[src/rtl/controller_datapath_pkg.sv]
// Shared definitions for the single-cycle stack/register machine:
// opcodes, data width and the control-field encodings.
package controller_datapath_pkg;

  localparam int DATA_W = 16;

  localparam logic [3:0] OP_HALT  = 4'h0;
  localparam logic [3:0] OP_ADD   = 4'h1;
  localparam logic [3:0] OP_SUB   = 4'h2;
  localparam logic [3:0] OP_AND   = 4'h3;
  localparam logic [3:0] OP_OR    = 4'h4;
  localparam logic [3:0] OP_XOR   = 4'h5;
  localparam logic [3:0] OP_JMP   = 4'h8;
  localparam logic [3:0] OP_BEQZ  = 4'h9;
  localparam logic [3:0] OP_LDI   = 4'hA;
  localparam logic [3:0] OP_PUSHI = 4'hB;
  localparam logic [3:0] OP_POP   = 4'hC;
  localparam logic [3:0] OP_PUSH  = 4'hD;
  localparam logic [3:0] OP_SADD  = 4'hE;

  typedef enum logic [1:0] {
    MEMIN_IMM = 2'b00,
    MEMIN_REG = 2'b01,
    MEMIN_SUM = 2'b10
  } memin_e;

  typedef enum logic [1:0] {
    SPI_HOLD = 2'b00,
    SPI_INC  = 2'b01,
    SPI_DEC  = 2'b10
  } spi_e;

endpackage

[src/rtl/controller_datapath_control.sv]
// Combinational instruction decoder: maps the opcode to datapath control
// strobes. Stack bound checks are left to the datapath, which knows SP.
module cd_control
  import controller_datapath_pkg::*;
(
  input  logic [3:0] op,
  output logic       regw,
  output logic       memw,
  output logic [1:0] memin,
  output logic       sflag,
  output logic [1:0] spi,
  output logic       pcin,
  output logic       pci
);

  always_comb begin
    regw  = 1'b0;
    memw  = 1'b0;
    memin = MEMIN_IMM;
    sflag = 1'b0;
    spi   = SPI_HOLD;
    pcin  = 1'b0;
    pci   = 1'b1;
    case (op)
      OP_HALT: pci = 1'b0;
      OP_ADD, OP_SUB, OP_AND, OP_OR, OP_XOR, OP_LDI: regw = 1'b1;
      OP_JMP: begin
        pcin = 1'b1;
        pci  = 1'b0;
      end
      // BEQZ raises both: the datapath takes the target only when R[a]==0
      OP_BEQZ: pcin = 1'b1;
      OP_PUSHI: begin
        memw = 1'b1;
        spi  = SPI_INC;
      end
      OP_POP: begin
        regw  = 1'b1;
        sflag = 1'b1;
        spi   = SPI_DEC;
      end
      OP_PUSH: begin
        memw  = 1'b1;
        memin = MEMIN_REG;
        spi   = SPI_INC;
      end
      OP_SADD: begin
        memw  = 1'b1;
        memin = MEMIN_SUM;
        spi   = SPI_DEC;
      end
      default: ;
    endcase
  end

endmodule

[src/rtl/controller_datapath.sv]
// Single-cycle processor top: PC, register file, entry-counting stack and
// ALU, steered by the cd_control decoder.
module controller_datapath
  import controller_datapath_pkg::*;
#(
  parameter int NREG   = 16,
  parameter int SDEPTH = 16
) (
  input  logic        clk,
  input  logic        reset,
  input  logic [15:0] isr,
  input  logic        stall,
  output logic [15:0] pcout,
  output logic [15:0] tos,
  output logic        halted,
  output logic        err
);

  localparam int SPW  = $clog2(SDEPTH + 1);
  localparam int IDXW = $clog2(SDEPTH);
  localparam logic [SPW-1:0] SP_FULL = SPW'(SDEPTH);
  localparam logic [SPW-1:0] SP_ONE  = SPW'(1);
  localparam logic [SPW-1:0] SP_TWO  = SPW'(2);

  logic [3:0]        op, fa, fb, fc;
  logic [DATA_W-1:0] imm12, imm8;
  logic              regw, memw, sflag, pcin, pci;
  logic [1:0]        memin, spi;

  logic [DATA_W-1:0] regs  [NREG];
  logic [DATA_W-1:0] stack [SDEPTH];
  logic [SPW-1:0]    sp;
  logic [IDXW-1:0]   top_idx, sec_idx, wr_idx;
  logic [DATA_W-1:0] rega, regb, regc, top_val, sec_val;
  logic [DATA_W-1:0] reg_wdata, stk_wdata, pc_next;
  logic              sp_ok, run;

  assign op    = isr[15:12];
  assign fa    = isr[11:8];
  assign fb    = isr[7:4];
  assign fc    = isr[3:0];
  assign imm12 = {4'h0, isr[11:0]};
  assign imm8  = {8'h00, isr[7:0]};

  cd_control u_ctrl (
    .op    (op),
    .regw  (regw),
    .memw  (memw),
    .memin (memin),
    .sflag (sflag),
    .spi   (spi),
    .pcin  (pcin),
    .pci   (pci)
  );

  function automatic logic [DATA_W-1:0] alu(input logic [3:0] f,
                                            input logic [DATA_W-1:0] x,
                                            input logic [DATA_W-1:0] y);
    logic [DATA_W-1:0] r;
    case (f)
      OP_ADD:  r = x + y;
      OP_SUB:  r = x - y;
      OP_AND:  r = x & y;
      OP_OR:   r = x | y;
      OP_XOR:  r = x ^ y;
      default: r = '0;
    endcase
    return r;
  endfunction

  assign run     = !halted && !stall;
  assign rega    = regs[fa];
  assign regb    = regs[fb];
  assign regc    = regs[fc];
  assign top_idx = IDXW'(sp - SP_ONE);
  assign sec_idx = IDXW'(sp - SP_TWO);
  assign top_val = stack[top_idx];
  assign sec_val = stack[sec_idx];
  // SADD folds its result into the lower of the two popped slots
  assign wr_idx  = (memin == MEMIN_SUM) ? sec_idx : IDXW'(sp);
  assign tos     = (sp == '0) ? '0 : top_val;

  always_comb begin
    sp_ok = 1'b1;
    if (op == OP_SADD)       sp_ok = (sp >= SP_TWO);
    else if (spi == SPI_INC) sp_ok = (sp != SP_FULL);
    else if (spi == SPI_DEC) sp_ok = (sp != '0);

    if (sflag)              reg_wdata = sp_ok ? top_val : '0;
    else if (op == OP_LDI)  reg_wdata = imm8;
    else                    reg_wdata = alu(op, regb, regc);

    case (memin)
      MEMIN_REG: stk_wdata = rega;
      MEMIN_SUM: stk_wdata = top_val + sec_val;
      default:   stk_wdata = imm12;
    endcase

    pc_next = pcout;
    if (pcin && (op == OP_JMP || rega == '0))
      pc_next = (op == OP_JMP) ? imm12 : imm8;
    else if (pci)
      pc_next = pcout + 16'd1;
  end

  always_ff @(posedge clk or posedge reset) begin
    if (reset) begin
      pcout  <= '0;
      sp     <= '0;
      halted <= 1'b0;
      err    <= 1'b0;
      for (int i = 0; i < NREG; i++)   regs[i]  <= '0;
      for (int i = 0; i < SDEPTH; i++) stack[i] <= '0;
    end else if (run) begin
      pcout <= pc_next;
      if (op == OP_HALT)    halted <= 1'b1;
      if (!sp_ok)           err <= 1'b1;
      if (regw)             regs[fa] <= reg_wdata;
      if (memw && sp_ok)    stack[wr_idx] <= stk_wdata;
      if (sp_ok) begin
        case (spi)
          SPI_INC: sp <= sp + SP_ONE;
          SPI_DEC: sp <= sp - SP_ONE;
          default: ;
        endcase
      end
    end
  end

endmodule

[config.mk]
export PLATFORM = asap7
export DESIGN_NAME = controller_datapath
export DESIGN_NICKNAME = d
export VERILOG_FILES = /design/src/rtl/controller_datapath_pkg.sv /design/src/rtl/controller_datapath_control.sv /design/src/rtl/controller_datapath.sv
export SDC_FILE = /design/constraint.sdc
export NUM_CORES = 2
export LEC_CHECK = 0
export BUFFER_PORTS_ARGS = -buffer_cell BUFx2_ASAP7_75t_R
export CAP_MARGIN = 10
export CORE_MARGIN = 1.2
export CORE_UTILIZATION = 45
export CORNER = TC
export DETAILED_ROUTE_END_ITERATION = 12
export PLACE_DENSITY = 0.68
export SLEW_MARGIN = 10
export SYNTH_ARGS = -nofsm -noshare
export SYNTH_HDL_FRONTEND = slang
export SYNTH_SLANG_ARGS = --single-unit
[constraint.sdc]
# times in ps, capacitances in fF
create_clock -name clk -period 1862 [get_ports clk]
set_input_delay 279.3 -clock clk [delete_from_list [all_inputs] [get_ports clk]]
set_output_delay 279.3 -clock clk [all_outputs]
set_load 2 [all_outputs]
==> reports/qor.yml <==
final_layout:
  diodes: 0
  syn2layout_area_growth_pct: 4.50
  layout-drive-gt1-share_pct: 33.3
  final_nets: 4973
  final_core_util_pct: 47.6
route:
  antenna_left: 0
  drt_first_pass_iters: 5
  viasPerCell: 9.39
  via_count: 49901
  first_iter_violations: 1464
  postRouteWirelength_um: 19200
  drt_drc_violations_left: 0
  post_drt_wl_per_cell_um: 3.61
synthesis:
  syn_area_per_cell_um2: 0.129
  yosysTopAreaCell: "DFFASRHQNx1"
  syn_inst: 4670
  ys_warn_count: 1
  seq_area_frac_synth_pct: 33.7
  ys_ff_latch: 535
  synth_compound_area_share_pct: 31.2
  synth_flop_cell: "DFFASRHQNx1"
  synth_comb_area_leader: "compound AO/OA/AOI/OAI gates"
  synth_area_leaders: "DFFASRHQNx1 34%, NAND2x1 9.3%, OA211x2 6.9%"
  synth_top_area_share_pct: 33.7
  synth.distinct_cells: 53
  async_flop_share_pct: 100
  synth_area_um2: 602
  synth_xor_area_share_pct: 2.06
  yosys.area_share.simple_pct: 25.1
  synth_fa_ha_area_share_pct: 0.375
clock_tree:
  clk_latency_ps: 103
  clk_pin_slew_ps: 18
  cts.repair.resized: 0
  cts.path.max_buffers: 3
  cts.sinks: 535
  htreeDepth: 2
  postCtsSetupBuffers: 0
  tritoncts: "done"
  cts_hold_buf: 0
  numCtsBuffers: 34
  clk_root_buffer_cell: "BUFx8"
timing:
  rsz0062_at_grt: "false"
  finalHoldViolations: 0
  tns_ps: 0
  maxSlewViolCount: 0
  period_needed_ps: 1056
  relSlewSlack_pct: 3.30
  setup-violations-final: 0
  tightest_slew_ps: 309
  fmax_mhz: 947
  fin_worst_skew_ps: 12.7
  fin_crit_sh_pct: 56.7
hold_path:
  hp-class: "reg2reg"
place:
  io_buffers: 52
  hpwlAfterDp_um: 12300
  gp_congestion: 0.613
critical_path:
  crit_fanout: 35
  cp.required_ps: 1943
  crit_arrival_ps: 1138
  end_kind: "flop"
  critPathKind: "reg2reg"
  cp-start-kind: "flop"
run_status:
  status: "finished, final reports clean"
pwr:
  switchingPower_mw: 0.897
  seq_power_share_pct: 25.8
  leakage_nw: 478
  power.density_nw_per_um2: 3260
  clkPwrFrac_pct: 13.6
  switching_share_pct: 43.8
  ir_worst_vdd_v: 0.00198
  p_int_mw: 1.15
  power_mw: 2.05
  combPwrFrac_pct: 60.6
global_routing:
  grt_pass1_wl_um: 26800
  grt_pass1_vias: 41034
  grt-ovfl-total: 0
  grt_max_degree: 133
  grt_usage_pct: 14.4
floorplan:
  fp-row-count: 134
  fp.dieW_um: 39.0
  dieArea_um2: 1520
  initial_core_util_pct: 45.6
  die_h_um: 39.0
  io_pins: 53
  coreArea_um2: 1320
run:
  max-cap-violations: 0
-- routing by layer --
layer	wire [um]	vias up	GRT usage, %
M5	506	4	2.45
M2	5990	28190	32.7
M3	9480	4841	30.2
M7	0	-	0
M6	7	0	0
M4	3180	407	4.75
M1	-	16459	-
-- cell families after synthesis --
| group | after synthesis |
|---|---|
| AND/OR/NAND/NOR | 1689 |
| AO/OA/AOI/OAI | 1635 |
| buffers and inverters | 718 |
| flip-flops | 535 |
| XOR/XNOR | 77 |
| adder cells (fa/ha/maj) | 15 |
| other | 1 |
-- layout by cell type (no fill, tap or decap), types with 7 or more instances in the layout --
cell type    instances
OA33x2              21
INVx1              302
AO221x1             63
AO22x1              31
AO222x2             10
AO21x1             323
NAND2x1            640
TIEHIx1            535
OA222x2             26
AOI211x1            11
XNOR2x2             50
BUFx16f             29
BUFx2               51
OR4x1               45
OAI22x1             83
OAI21x1             21
OA21x2             393
BUFx3               53
BUFx10               7
AND2x2             415
AND4x1              64
BUFx6f               9
MAJx2               11
AND3x1              76
XOR2x2              22
AOI21x1            186
OA22x2              29
NOR3x1              12
INVx3               11
AOI221x1             8
AOI22x1             12
OR3x1              192
AO32x1              33
AO211x2             13
DFFASRHQNx1        535
OR2x2              103
NOR2x1             119
BUFx8                9
OA211x2            357
-- critical path, stage by stage, from the launching register on --
cell	delay, ps
DFFASRHQNx1	110
INVx3	76
NAND2x1	111
BUFx3	82
OA22x2	41
OA211x2	28
NOR2x1	12
AO21x1	34
INVx1	21
FAx1	43
FAx1	35
INVx1	27
OR5x1	42
OA211x2	36
AO32x1	37
AO21x1	33
AO21x1	28
MAJx2	30
AO21x1	28
XNOR2x2	31
AO32x1	78
OA21x2	43
-- cell usage after synthesis (all sizes together) (7+ instances only) --
master       n
AND4        67
DFFASRHQN  535
OAI22       83
AOI221       8
MAJ         11
AND2       415
BUF        409
OA222       26
AND5         7
OR2        103
AO21       327
OA21       393
AOI21      186
OA22        29
AO221       65
NAND2      641
OR3        192
XOR2        23
INV        309
AOI211      11
AND3        76
OAI21       21
OA211      357
AOI22       12
OA33        21
NOR3        12
AO22        31
OR4         45
AO32        33
NOR2       119
XNOR2       54
AO211       13
AO222       10
-- per-stage QoR --
stage          setup WS, ps  hold slack [ps]  std cells  area [um2]
2_1_floorplan          87.4             53.7       5204         626
3_3_place_gp            767             55.8       5247         614
3_5_place_dp            762             56.0       5247         614
4_1_cts                 840             55.5       5309         628
5_1_grt                 808             57.8       5312         629
6_report                806             54.8       5312         629
-- cell type report --
class                   instances  area [um2]
tie cells                     535        23.4
flip-flops and latches        535         203
well taps                     336        9.80
fillers                      6874         691
repair buffers                119        11.6
clock inverters                18        2.38
clock buffers                  44        11.9
multi-input cells            3416         354
inverters                     309        13.7
-- sequential cells by signal, indices dropped and copies added, names as in the netlist --
signal and count:
err 1, halted 1, pcout 16, regs 256
sp 5, stack 256
-- path summary, 6_finish.rpt --
path	from	to	slack [ps]	cells after the start
min	err	err	55	1
max in group asynchronous	reset	regs[251]	1309	4
max reg2reg	sp[0]	stack[125]	806	21
min reg2reg	err	err	55	1
min in group asynchronous	reset	stack[213]	214	2
max	sp[0]	stack[125]	806	21
-- power groups by stage --
stage	combinational, mW	clock, mW	sequential (mW)
after global placement	1.21	0	0.535
final	1.24	0.279	0.530
after floorplan	1.05	0	0.527
after global routing	1.27	0.288	0.534
after detailed placement	1.21	0	0.535
after CTS	1.22	0.278	0.528
(Power assumes the default switching activity.)
